$ cat config.mk
export PLATFORM = ihp-sg13g2
export DESIGN_NAME = conv_loop_scheduler
export DESIGN_NICKNAME = d
export VERILOG_FILES = /design/src/rtl/sparhixcel_ctrl_pkg.sv /design/src/rtl/loop_level_counter.sv /design/src/rtl/conv_loop_scheduler.sv
export SDC_FILE = /design/constraint.sdc
export NUM_CORES = 1
export LEC_CHECK = 0
export ABC_AREA = 1
export BUFFER_PORTS_ARGS = -buffer_cell sg13g2_buf_2
export CELL_PAD_IN_SITES_DETAIL_PLACEMENT = 1
export CELL_PAD_IN_SITES_GLOBAL_PLACEMENT = 2
export CORE_ASPECT_RATIO = 1.75
export CORE_UTILIZATION = 29
export DETAILED_ROUTE_END_ITERATION = 6
export PLACE_DENSITY_LB_ADDON = 0.1
export SLEW_MARGIN = 10
export SYNTH_ARGS = -nofsm -noshare
export SYNTH_HDL_FRONTEND = slang
export SYNTH_SLANG_ARGS = --single-unit
$ cat constraint.sdc
create_clock -name clk_i -period 1.15 [get_ports clk_i]
set_input_delay 0.23 -clock clk_i [delete_from_list [all_inputs] [get_ports clk_i]]
set_output_delay 0.23 -clock clk_i [all_outputs]
set_load 0.005 [all_outputs]
$ cat src/rtl/sparhixcel_ctrl_pkg.sv
// Shared control-plane types for the systolic array sequencing blocks.
package sparhixcel_ctrl_pkg;

  localparam int CNT_W_DEF = 8;

  // Loop levels, innermost first; the counter chain is built in this order.
  localparam int NUM_LVL = 3;
  localparam int LVL_CH  = 0;
  localparam int LVL_COL = 1;
  localparam int LVL_ROW = 2;

  typedef enum logic [1:0] {
    IDLE  = 2'd0,
    RUN   = 2'd1,
    FLUSH = 2'd2,
    DONE  = 2'd3
  } sched_state_t;

endpackage

$ cat src/rtl/loop_level_counter.sv
// One level of the output loop nest: counts 0..max and wraps by comparison,
// so max = all-ones never relies on a carry-out.
module loop_level_counter #(
  parameter int W = 8
) (
  input  logic         clk_i,
  input  logic         rst_n_i,
  input  logic         clr_i,
  input  logic         en_i,
  input  logic [W-1:0] max_i,
  output logic [W-1:0] count_o,
  output logic         at_max_o
);

  logic [W-1:0] count_q, count_d;

  assign at_max_o = (count_q == max_i);
  assign count_o  = count_q;

  // Clear wins over step; a step at max wraps to zero.
  always_comb begin
    count_d = count_q;
    if (clr_i)     count_d = '0;
    else if (en_i) count_d = at_max_o ? '0 : count_q + 1'b1;
  end

  // Index register.
  always_ff @(posedge clk_i or negedge rst_n_i) begin
    if (!rst_n_i) count_q <= '0;
    else          count_q <= count_d;
  end

endmodule

$ cat src/rtl/conv_loop_scheduler.sv
// Row/col/channel loop sequencer for the PE array: latches a run config,
// emits one index tuple per non-stalled cycle, drains, then pulses done.
module conv_loop_scheduler
  import sparhixcel_ctrl_pkg::*;
#(
  parameter int CNT_W        = CNT_W_DEF,
  parameter int DRAIN_CYCLES = 4
) (
  input  logic             clk_i,
  input  logic             rst_n_i,
  input  logic             start_i,
  input  logic             abort_i,
  input  logic             stall_i,
  input  logic [CNT_W-1:0] max_row_i,
  input  logic [CNT_W-1:0] max_col_i,
  input  logic [CNT_W-1:0] max_ch_i,
  output logic             busy_o,
  output logic             valid_o,
  output logic [CNT_W-1:0] row_o,
  output logic [CNT_W-1:0] col_o,
  output logic [CNT_W-1:0] ch_o,
  output logic             first_o,
  output logic             last_o,
  output logic             done_o
);

  // Final drain count value; only meaningful when DRAIN_CYCLES >= 1.
  localparam logic [7:0] DRAIN_LAST = 8'(DRAIN_CYCLES - 1);

  sched_state_t state_q, state_d;
  logic [7:0]   drain_q, drain_d;

  logic [NUM_LVL-1:0][CNT_W-1:0] max_q;
  logic [NUM_LVL-1:0][CNT_W-1:0] cnt;
  logic [NUM_LVL-1:0]            at_max;
  logic [NUM_LVL-1:0]            lvl_en;

  logic accept;
  logic step;
  logic last_tuple;
  logic kill;
  logic cnt_clr;

  assign accept     = (state_q == IDLE) && start_i;
  // Abort outranks both stall and last-tuple detection: nothing is consumed.
  assign step       = (state_q == RUN) && !stall_i && !abort_i;
  assign last_tuple = step && (&at_max);
  assign kill       = abort_i && ((state_q == RUN) || (state_q == FLUSH));
  assign cnt_clr    = accept || last_tuple || kill;

  // Counter chain: an outer level steps only when every inner level wraps.
  genvar g;
  generate
    for (g = 0; g < NUM_LVL; g++) begin : g_lvl
      if (g == 0) begin : g_inner
        assign lvl_en[g] = step;
      end else begin : g_outer
        assign lvl_en[g] = step & (&at_max[g-1:0]);
      end
      loop_level_counter #(.W(CNT_W)) u_cnt (
        .clk_i   (clk_i),
        .rst_n_i (rst_n_i),
        .clr_i   (cnt_clr),
        .en_i    (lvl_en[g]),
        .max_i   (max_q[g]),
        .count_o (cnt[g]),
        .at_max_o(at_max[g])
      );
    end
  endgenerate

  // Run configuration is captured only on an accepted start.
  always_ff @(posedge clk_i or negedge rst_n_i) begin
    if (!rst_n_i) begin
      max_q <= '0;
    end else if (accept) begin
      max_q[LVL_ROW] <= max_row_i;
      max_q[LVL_COL] <= max_col_i;
      max_q[LVL_CH]  <= max_ch_i;
    end
  end

  // State and drain counter registers.
  always_ff @(posedge clk_i or negedge rst_n_i) begin
    if (!rst_n_i) begin
      state_q <= IDLE;
      drain_q <= '0;
    end else begin
      state_q <= state_d;
      drain_q <= drain_d;
    end
  end

  // Next-state logic; the drain counter free-runs through stalls.
  always_comb begin
    state_d = state_q;
    drain_d = drain_q;
    case (state_q)
      IDLE: begin
        if (start_i) state_d = RUN;
      end
      RUN: begin
        if (abort_i) begin
          state_d = IDLE;
        end else if (last_tuple) begin
          drain_d = '0;
          state_d = (DRAIN_CYCLES == 0) ? DONE : FLUSH;
        end
      end
      FLUSH: begin
        if (abort_i)                    state_d = IDLE;
        else if (drain_q == DRAIN_LAST) state_d = DONE;
        else                            drain_d = drain_q + 8'd1;
      end
      DONE:    state_d = IDLE;
      default: state_d = IDLE;
    endcase
  end

  assign busy_o  = (state_q != IDLE);
  assign valid_o = step;
  assign first_o = step && (cnt == '0);
  assign last_o  = last_tuple;
  assign done_o  = (state_q == DONE);
  assign row_o   = cnt[LVL_ROW];
  assign col_o   = cnt[LVL_COL];
  assign ch_o    = cnt[LVL_CH];

endmodule

==> impl_metrics.csv, run 1 <==
group,metric,value,unit
synthesis,synth_area_leaders,"dfrbpq_1 51%, mux2_1 8.5%, xnor2_1 8.4%, nand2_1 7.5%, nor2_1 2.9%",
synthesis,yosysSeqAreaShare,51.38,%
sta,rsz0062_at_grt,"yes",
floorplanning,start_util,30.02,%
clock_tree,clk_latency,0.29,ns
global_routing,grt_usage,6.502,%
synthesis,synth_most_common_cell,"dfrbpq_1",
final_layout,diodes,0,
synthesis,ys_ff_latch,58,
floorplanning,core_region_area,18420,um^2
global_routing,grt_pass1_wl,21.42,mm
critical_path,cp_max_fo,2,
power,vdd_drop_max,12800,uV
final_layout,multi_input_area,2676,um^2
routing,drt_pass1_iterations,4,
synthesis,yosys_warnings,1,
critical_path,cp_data_required_time,0.92,ns
sta,relSlewSlack,90.51,%
synthesis,syn_avg_cell_area,17.28,um^2
final_layout,nNetsFinal,558,
synthesis,synth-xor-area-share,9.974,%
final_layout,final_area,8270,um^2
routing,vias,2811,
synthesis,synth_comb_area_leader,"simple AND/OR/NAND/NOR gates",
sta,fmax,0.6519,GHz
clock_tree,cts_sinks,58,
critical_path,arrival,1.30,ns
clock_tree,h-tree-depth,4,
sta,whs,0.1266,ns
final_layout,drive_gt1_share,31.18,%
critical_path,critPathLaunchType,"flip-flop",
final_layout,areaGrowthSynthToFinish,49.54,%
global_routing,grt_overflow,0,
floorplanning,fp.dieW,139.4,um
global_routing,use_metal2,18.88,%
global_routing,grt_use_metal4,0,%
placement,hpwl,10.91,mm
clock_tree,cts_tree,"done",
final_layout,final-seq-area,2863,um^2
floorplanning,die_area,30340,um^2
synthesis,ys.flop_type,"dfrbpq_1",
critical_path,reg2reg_slack,-0.20,ns
floorplanning,die_h,217.7,um
placement,place.gp.congestion,0.4730,
sta,fin_skew,0.006771,ns
routing,drt-total-wl,13.73,mm
synthesis,ys_types,26,
critical_path,endpoint_kind,"output pin",
global_routing,grt_max_degree,17,
sta,slew_violations,0,
floorplanning,tap_cells,0,
routing,avgViaCountPerCell,5.186,
sta,setup_viol,37,
synthesis,synth_top_area_share,51.38,%
clock_tree,numCtsBuffers,17,
sta,period_minus_slack,1.534,ns
run_status,status,"complete, but fails checks",
clock_tree,clock_path_buffers,2,
global_routing,grt_use_metal3,8.376,%
synthesis,synth_fp_nets,349,
sta,min_period_over_period,133.4,%
run,cap_violations,0,
placement,placed_area,7007,um^2
sta,drv_fanout,1,
synthesis,netlist_top_cells_count,"58 x dfrbpq_1, 57 x nand2_1, 32 x xnor2_1",
sta,fin_ws,-0.3839,ns
routing,wl_per_cell,25.33,um
clock_tree,clk_pin_slew,0.03,ns
global_routing,grt_pass1_vias,3044,
power,leakagePower,644.5,nW
synthesis,synth-compound-area-share,5.085,%
placement,port_buffers,57,
worst_hold_path,hold_path_class,"primary input to flip-flop",
run_status,violations,"max-fanout violations, negative setup slack",
global_routing,antenna_found_initial,0,
synthesis,netlist_area,5530,um^2
sta,tightest_slew,0.2380,ns
worst_hold_path,min_path_cells,2,
floorplanning,rows,47,
synthesis,muxShareOfSynthArea,8.530,%
critical_path,critPathKind,"flip-flop to output pin",
global_routing,top_usage_layer,"Metal2",
synthesis,synthCells,320,
routing,ant_nets,0,
final_layout,post-route-util,44.90,%
sta,hold_viol,0,
synthesis,yosysTopAreaCell,"dfrbpq_1",
routing,drt_iter0_markers,119,
routing,drc_errors,0,
clock_tree,cts_root_buf,"buf_8",
final_layout,fillers,1288,
synthesis,synth-simple-area-share,21.72,%
floorplanning,ios,58,
power,power_density,1057,nW/um^2
critical_path,reg2reg_depth,12,
## metal layers
layer,vias up,part of all wire (%),routed length (um)
Metal5,-,0,0
Metal4,0,1.5,201
Metal3,33,36,4897
Metal2,1231,63,8633
Metal1,1547,-,-
## critical path, stage by stage (launching register included)
cell and delay, ns:
dfrbpq_2 0.19, xnor2_1 0.10, nand2_1 0.11, nor2_2 0.09, buf_1 0.09, nand3_1 0.10
nor3_2 0.14, buf_2 0.11, buf_2 0.07
## cells by family (layout without fill, tap and decap cells)
group	Yosys count	count (layout)
buffers and inverters	27	249
and+or+nand+nor	140	140
muxes	26	26
DFF	58	58
xor gates and xnor gates	38	38
AOI/OAI and AO/OA	31	31
## report_power, final
group	total, mW	internal [mW]	switching [mW]
registers	3.73	3.50	0.228
clock network	3.01	2.18	0.834
logic	1.99	1.07	0.920
## repair_timing
action	4_1_cts	5_1_grt
hold buffers	0	0
pin swaps	16	12
hold endpoints to repair	0	0
gates resized for setup	44	9
setup buffers	15	9
endpoints found under the setup margin	43	41
## flip-flops by register name, indices dropped and copies added (netlist names)
| register | flops |
|---|---|
| g_lvl.u_cnt.count_o | 24 |
| drain_q | 8 |
| state_q | 2 |
| max_q | 24 |
## metrics by stage
step | total power, mW | setup slack, ns | setup TNS, ns | std cells
after global placement | 5.493 | -0.1748 | -3.902 | 489
after floorplan | 4.749 | -0.05096 | -0.7979 | 320
after detailed placement | 5.546 | -0.1707 | -4.453 | 489
after global routing | 9.140 | -0.5158 | -10.21 | 542
after CTS | 8.783 | -0.3820 | -4.880 | 535
final | 8.741 | -0.3839 | -5.465 | 542
## worst paths after layout
kind                                                         end                             startpoint
setup / recovery                                          last_o  g_lvl[0].u_cnt.count_o[4]$_DFFE_PN0P_
hold / removal                             max_q[13]$_DFFE_PN0P_                           max_col_i[5]
setup reg to reg           g_lvl[2].u_cnt.count_o[0]$_DFFE_PN0P_  g_lvl[0].u_cnt.count_o[4]$_DFFE_PN0P_
hold reg to reg                           drain_q[3]$_DFFE_PN0P_                 drain_q[3]$_DFFE_PN0P_
max in group asynchronous  g_lvl[0].u_cnt.count_o[1]$_DFFE_PN0P_                                rst_n_i
min in group asynchronous                   max_q[4]$_DFFE_PN0P_                                rst_n_i
## cell usage in the layout (no fill, tap or decap), drive strengths merged
cell type and count:
a21oi 15, and2 1, buf 220, dfrbpq 58, inv 29, mux2 26, nand2 63, nand2b 2
nand3 10, nand3b 2, nand4 8, nor2 29, nor2b 11, nor3 7, nor4 6, o21ai 16
or4 1, xnor2 32, xor2 6
## area by class of cell
cell class / count / share of cell area (%)
clock buffer: 26 / 9.851
clock inverter: 6 / 0.3949
inverter: 23 / 1.821
multi-input combinational: 235 / 32.36
sequential: 58 / 34.62
timing repair buffer: 194 / 20.95
(Power assumes the default switching activity.)
==> run 2, diff against run 1 <==
==> constraint.sdc (replaced) <==
create_clock -name clk_i -period 1.43 [get_ports clk_i]
set_input_delay 0.286 -clock clk_i [delete_from_list [all_inputs] [get_ports clk_i]]
set_output_delay 0.286 -clock clk_i [all_outputs]
set_load 0.005 [all_outputs]
==> run 2 against run 1 <==
The run still ends with max-fanout violations, negative setup slack unresolved; non-clock buffer count decreased by 67; total power fell by 24%; clock power down 23%; clock skew fell by 0.0034 ns; setup slack better by 0.35 ns; via count shrank 9.7%; hold slack improved by 0.053 ns; sequential share of layout area is 3.3 points higher; first-iteration DRC count shrank 5.9%.
==> impl_metrics.csv, run 2 (same netlist as run 1, synthesis figures left out) <==
group,metric,value,unit
power,power_density,881.4,nW/um^2
run,cap_violations,0,
sta,hold_viol,0,
global_routing,grt_pass1_vias,2743,
power,p_switching,1.467,mW
critical_path,critPathLaunchType,"flip-flop",
power,power,6.664,mW
power,clkPwrFrac,34.9,%
sta,relSlewSlack,90.46,%
critical_path,cp_data_required_time,1.14,ns
sta,period_minus_slack,1.461,ns
floorplanning,die_h,217.7,um
floorplanning,tap_cells,0,
power,internal_power,5.196,mW
run_status,status,"complete, but fails checks",
sta,drv_fanout,1,
run_status,violations,"max-fanout violations, negative setup slack",
final_layout,multi_input_area,2640,um^2
global_routing,antenna_found_initial,0,
routing,drt-total-wl,13.16,mm
routing,drt_pass1_iterations,4,
floorplanning,start_util,30.02,%
final_layout,areaGrowthSynthToFinish,36.71,%
global_routing,grt_use_metal3,8.585,%
final_layout,final_cell_mix,"68 x buf_2, 51 x buf_1, 49 x nand2_1",
power,power_frac_comb,20.0,%
critical_path,endpoint_kind,"output pin",
sta,min_period_over_period,102.2,%
clock_tree,cts_tree,"done",
clock_tree,cts_hold_buf,0,
floorplanning,fp.dieW,139.4,um
routing,drt_iter0_markers,112,
final_layout,fillers,1291,
sta,tightest_slew,0.2391,ns
global_routing,grt_pass1_wl,19.81,mm
final_layout,diodes,0,
placement,hpwl,10.30,mm
global_routing,top_usage_layer,"Metal2",
final_layout,drive_gt1_share,32.62,%
floorplanning,die_area,30340,um^2
global_routing,grt_max_degree,17,
sta,setup_viol,2,
sta,fin_ws,-0.03132,ns
floorplanning,rows,47,
critical_path,arrival,1.18,ns
clock_tree,clock_path_buffers,2,
global_routing,grt_use_metal4,0,%
global_routing,use_metal2,17.07,%
clock_tree,clk_latency,0.29,ns
floorplanning,ios,58,
routing,drc_errors,0,
placement,dp_cells,417,
critical_path,cp_max_fo,3,
routing,wl_per_cell,28.25,um
sta,fin_skew,0.003352,ns
placement,port_buffers,57,
routing,avgViaCountPerCell,5.448,
sta,fmax,0.6843,GHz
clock_tree,h-tree-depth,4,
clock_tree,clk_pin_slew,0.03,ns
floorplanning,core_region_area,18420,um^2
clock_tree,cts_root_buf,"buf_8",
power,leakagePower,689.5,nW
worst_hold_path,hold_path_class,"primary input to flip-flop",
power,vdd_drop_max,7552,uV
routing,ant_nets,0,
sta,slew_violations,0,
final_layout,instances_no_fill,466,
clock_tree,cts_sinks,58,
routing,vias,2539,
global_routing,grt_overflow,0,
power,switching_share,22.01,%
final_layout,nNetsFinal,491,
final_layout,mostFrequentLayoutCell,"buf_2",
final_layout,final-seq-area,2869,um^2
placement,place.gp.congestion,0.4962,
global_routing,grt_usage,6.166,%
clock_tree,numCtsBuffers,17,
critical_path,critPathKind,"flip-flop to output pin",
power,seq_power_share,45.1,%
sta,rsz0062_at_grt,"yes",
[run 2: layout make-up]
type                       instances  area share (%)
multi-input combinational        235           34.92
sequential                        58           37.94
clock buffer                      17           9.911
inverter                          23           1.848
clock inverter                     6          0.4320
timing repair buffer             127           14.95
[run 2: power groups by stage]
| stage | Sequential [mW] | Combinational, mW | Clock (mW) |
|---|---|---|---|
| 2_1_floorplan | 2.96 | 0.848 | 0 |
| 3_3_place_gp | 3.01 | 1.18 | 0 |
| 3_5_place_dp | 3.02 | 1.19 | 0 |
| 4_1_cts | 3.01 | 1.23 | 2.36 |
| 5_1_grt | 3.05 | 1.49 | 2.44 |
| 6_report | 3.01 | 1.33 | 2.32 |
[run 2: final timing paths]
kind | from | endpoint | slack [ns] | cells past startpoint
max in group asynchronous | rst_n_i | max_q[10]$_DFFE_PN0P_ | 0.79 | 3
min reg2reg | drain_q[5]$_DFFE_PN0P_ | drain_q[5]$_DFFE_PN0P_ | 0.29 | 2
min | max_col_i[1] | max_q[9]$_DFFE_PN0P_ | 0.18 | 2
max reg2reg | g_lvl[0].u_cnt.count_o[7]$_DFFE_PN0P_ | drain_q[7]$_DFFE_PN0P_ | 0.09 | 12
max | state_q[1]$_DFFE_PN0P_ | last_o | -0.03 | 7
min in group asynchronous | rst_n_i | max_q[2]$_DFFE_PN0P_ | 0.24 | 1
[run 2: what timing repair did]
action	4_1_cts	5_1_grt
hold endpoints to repair	0	0
setup endpoints to repair	5	50
resized for setup	14	35
pin swaps	5	19
setup buffers	7	21
[run 2: through the flow]
step	instance area [um^2]	setup slack, ns	hold slack (ns)	utilization, %	TNS (ns)
5_1_grt	7561	-0.1649	0.1553	41.05	-0.6394
4_1_cts	7278	-0.08791	0.1483	39.51	-0.1451
3_3_place_gp	6372	-0.05615	0.2847	34.59	-0.2235
3_5_place_dp	6372	-0.1285	0.2928	34.59	-1.371
2_1_floorplan	5530	0.1567	0.2701	-	0
6_report	7561	-0.03132	0.1801	41.05	-0.05922
[run 2: critical path, cell delays in order (launching register included)]
cell,delay [ns]
dfrbpq_2,0.18
inv_2,0.03
nand3_1,0.09
buf_4,0.10
nor2_2,0.11
nand3_1,0.13
nor3_2,0.13
buf_2,0.11
[run 2: per-layer routing]
| metal | part of all wire, % | up-vias | wire length, um |
|---|---|---|---|
| Metal1 | - | 1399 | - |
| Metal2 | 61 | 1138 | 8074 |
| Metal3 | 39 | 2 | 5075 |
| Metal4 | 0.11 | 0 | 14 |
| Metal5 | 0 | - | 0 |
==> run 3, diff against run 2 <==
--- a/config.mk
+++ b/config.mk
@@ -13,6 +13,7 @@
 export CORE_UTILIZATION = 29
 export DETAILED_ROUTE_END_ITERATION = 6
 export PLACE_DENSITY_LB_ADDON = 0.1
+export RECOVER_POWER = 50
 export SLEW_MARGIN = 10
 export SYNTH_ARGS = -nofsm -noshare
 export SYNTH_HDL_FRONTEND = slang
==> constraint.sdc (replaced) <==
create_clock -name clk_i -period 1.43 [get_ports clk_i]
set_input_delay 0.2145 -clock clk_i [delete_from_list [all_inputs] [get_ports clk_i]]
set_output_delay 0.2145 -clock clk_i [all_outputs]
set_load 0.005 [all_outputs]
==> run 3 against run 2 <==
The run ends with max-fanout violations unresolved; clock skew is 0.0032 ns higher; non-clock buffer count is 11 lower; global-route usage hardly changed; largest cell class unchanged.
==> impl_metrics.csv, run 3 (same netlist as run 1, synthesis figures left out) <==
group,metric,value,unit
final_layout,drive_gt1_share,28.35,%
final_layout,final_cell_mix,"66 x buf_2, 52 x nand2_1, 50 x dfrbpq_1",
routing,vias,2535,
power,power,6.594,mW
run,cap_violations,0,
critical_path,cp-startpoint,"g_lvl[1].u_cnt.count_o[4]$_DFFE_PN0P_",
placement,dpl_worst_slack,0.04244,ns
global_routing,grt_pass1_wl,19.60,mm
critical_path,cp_cell_sequence,"buf_1 -> nor4_2 -> nand4_1 -> nor4_2 -> buf_2",
clock_tree,h-tree-depth,4,
critical_path,r2r-end,"g_lvl[1].u_cnt.count_o[2]$_DFFE_PN0P_",
routing,drc_errors,0,
clock_tree,cts_sinks,58,
clock_tree,clk_latency,0.30,ns
final_layout,diodes,0,
final_layout,post-route-util,40.17,%
placement,dp_cells,423,
global_routing,antenna_found_initial,0,
worst_hold_path,min_to,"max_q[17]$_DFFE_PN0P_",
critical_path,cp_max_fo,5,
critical_path,endpoint_kind,"output pin",
routing,metal4WireLength,37,um
sta,fin_ws,0.02619,ns
sta,relSlewSlack,89.83,%
floorplanning,core_region_area,18420,um^2
worst_hold_path,min_path_cells,2,
power,leakagePower,702.2,nW
clock_tree,clock_path_buffers,2,
final_layout,mostFrequentLayoutCell,"buf_2",
critical_path,reg2reg_depth,12,
routing,ant_nets,0,
final_layout,nNetsFinal,480,
final_layout,final_area,7399,um^2
clock_tree,clk_pin_slew,0.03,ns
floorplanning,rows,47,
critical_path,reg2reg_from,"g_lvl[1].u_cnt.count_o[0]$_DFFE_PN0P_",
clock_tree,cts_root_buf,"buf_8",
sta,fmax,0.7123,GHz
sta,period_minus_slack,1.404,ns
critical_path,critPathLaunchType,"flip-flop",
placement,port_buffers,57,
worst_hold_path,hold_path_class,"primary input to flip-flop",
power,vdd_drop_max,8196,uV
floorplanning,fp.dieW,139.4,um
critical_path,critPathKind,"flip-flop to output pin",
run_status,status,"complete, but fails checks",
critical_path,arrival,1.19,ns
sta,drv_fanout,1,
global_routing,grt_pass1_vias,2768,
global_routing,grt_max_degree,17,
power,power_density,891.2,nW/um^2
critical_path,cpPeakStageDelay,0.18,ns
floorplanning,start_util,30.02,%
run_status,violations,"max-fanout violations",
critical_path,crit_slowest_cell,"dfrbpq_1",
final_layout,areaGrowthSynthToFinish,33.79,%
sta,slew_violations,0,
clock_tree,cts_hold_buf,0,
routing,drt-total-wl,12.96,mm
sta,whs,0.1071,ns
final_layout,instances_no_fill,455,
global_routing,grt_usage,6.130,%
routing,wl_metal2,7.933,mm
critical_path,reg2reg_slack,0.11,ns
routing,wl_per_cell,28.49,um
floorplanning,die_h,217.7,um
routing,drt_pass1_iterations,3,
clock_tree,cts_tree,"done",
sta,tightest_slew,0.2550,ns
sta,fin_skew,0.006559,ns
sta,min_period_over_period,98.17,%
global_routing,grt_overflow,0,
worst_hold_path,min-delay-start,"max_row_i[1]",
routing,drt_iter0_markers,120,
placement,placed_area,6410,um^2
floorplanning,tap_cells,0,
routing,wl_metal3,4.992,mm
sta,tns,0,ns
placement,place.gp.congestion,0.4982,
sta,rsz0062_at_grt,"yes",
critical_path,cp_data_required_time,1.22,ns
routing,avgViaCountPerCell,5.571,
sta,hold_viol,0,
placement,hpwl,10.49,mm
floorplanning,ios,58,
critical_path,crit_top_cell,"nor4_2",
sta,setup_viol,0,
floorplanning,die_area,30340,um^2
clock_tree,numCtsBuffers,17,
## run 3: cell types whose count changed in the layout (fill, tap and decap cells not counted), sizes merged
cell and change:
buf -11
## run 3: repair_timing
action                     4_1_cts  5_1_grt
setup buffers                    2        8
setup endpoints to repair        2       22
resized for setup               17       18
pin swaps                        5        9
## run 3: how the worst max path moves through the flow
| stage | end | slack [ns] | cells past startpoint |
|---|---|---|---|
| detailed placement | g_lvl[2].u_cnt.count_o[5]$_DFFE_PN0P_ | 0.04 | 10 |
| global route | last_o | -0.07 | 7 |
| floorplan | g_lvl[1].u_cnt.count_o[5]$_DFFE_PN0P_ | 0.22 | 11 |
| CTS | last_o | -0.007 | 6 |
| global placement | first_o | 0.10 | 5 |
| finish | first_o | 0.03 | 5 |
## run 3: layout make-up
| cell class | count | area (um^2) |
|---|---|---|
| multi-input cells | 235 | 2589 |
| inverters | 23 | 139.7 |
| fillers | 1283 | 11020 |
| clock inverters | 6 | 32.66 |
| flip-flops and latches | 58 | 2856 |
| repair buffers | 116 | 1032 |
| clock buffers | 17 | 749.3 |
## run 3: critical path, delay by kind of cell, from the launching register on
family | cells | cell delay (ns)
buffers and inverters | 2 | 0.25
and+or+nand+nor | 3 | 0.47
DFF | 1 | 0.18
## run 3: per-layer routing
metal   up-vias  share of wire (%)  global-route usage (%)
Metal3        6                 39                   8.619
Metal2     1149                 61                   16.86
Metal4        0               0.29                       0
Metal5        -                  0                       0
Metal1     1380                  -                       -
## run 3: power by group
group | switching [mW] | total, mW | internal (mW)
clock | 0.633 | 2.32 | 1.68
combinational | 0.609 | 1.27 | 0.663
sequential | 0.193 | 3.01 | 2.81
total | 1.44 | 6.59 | 5.16
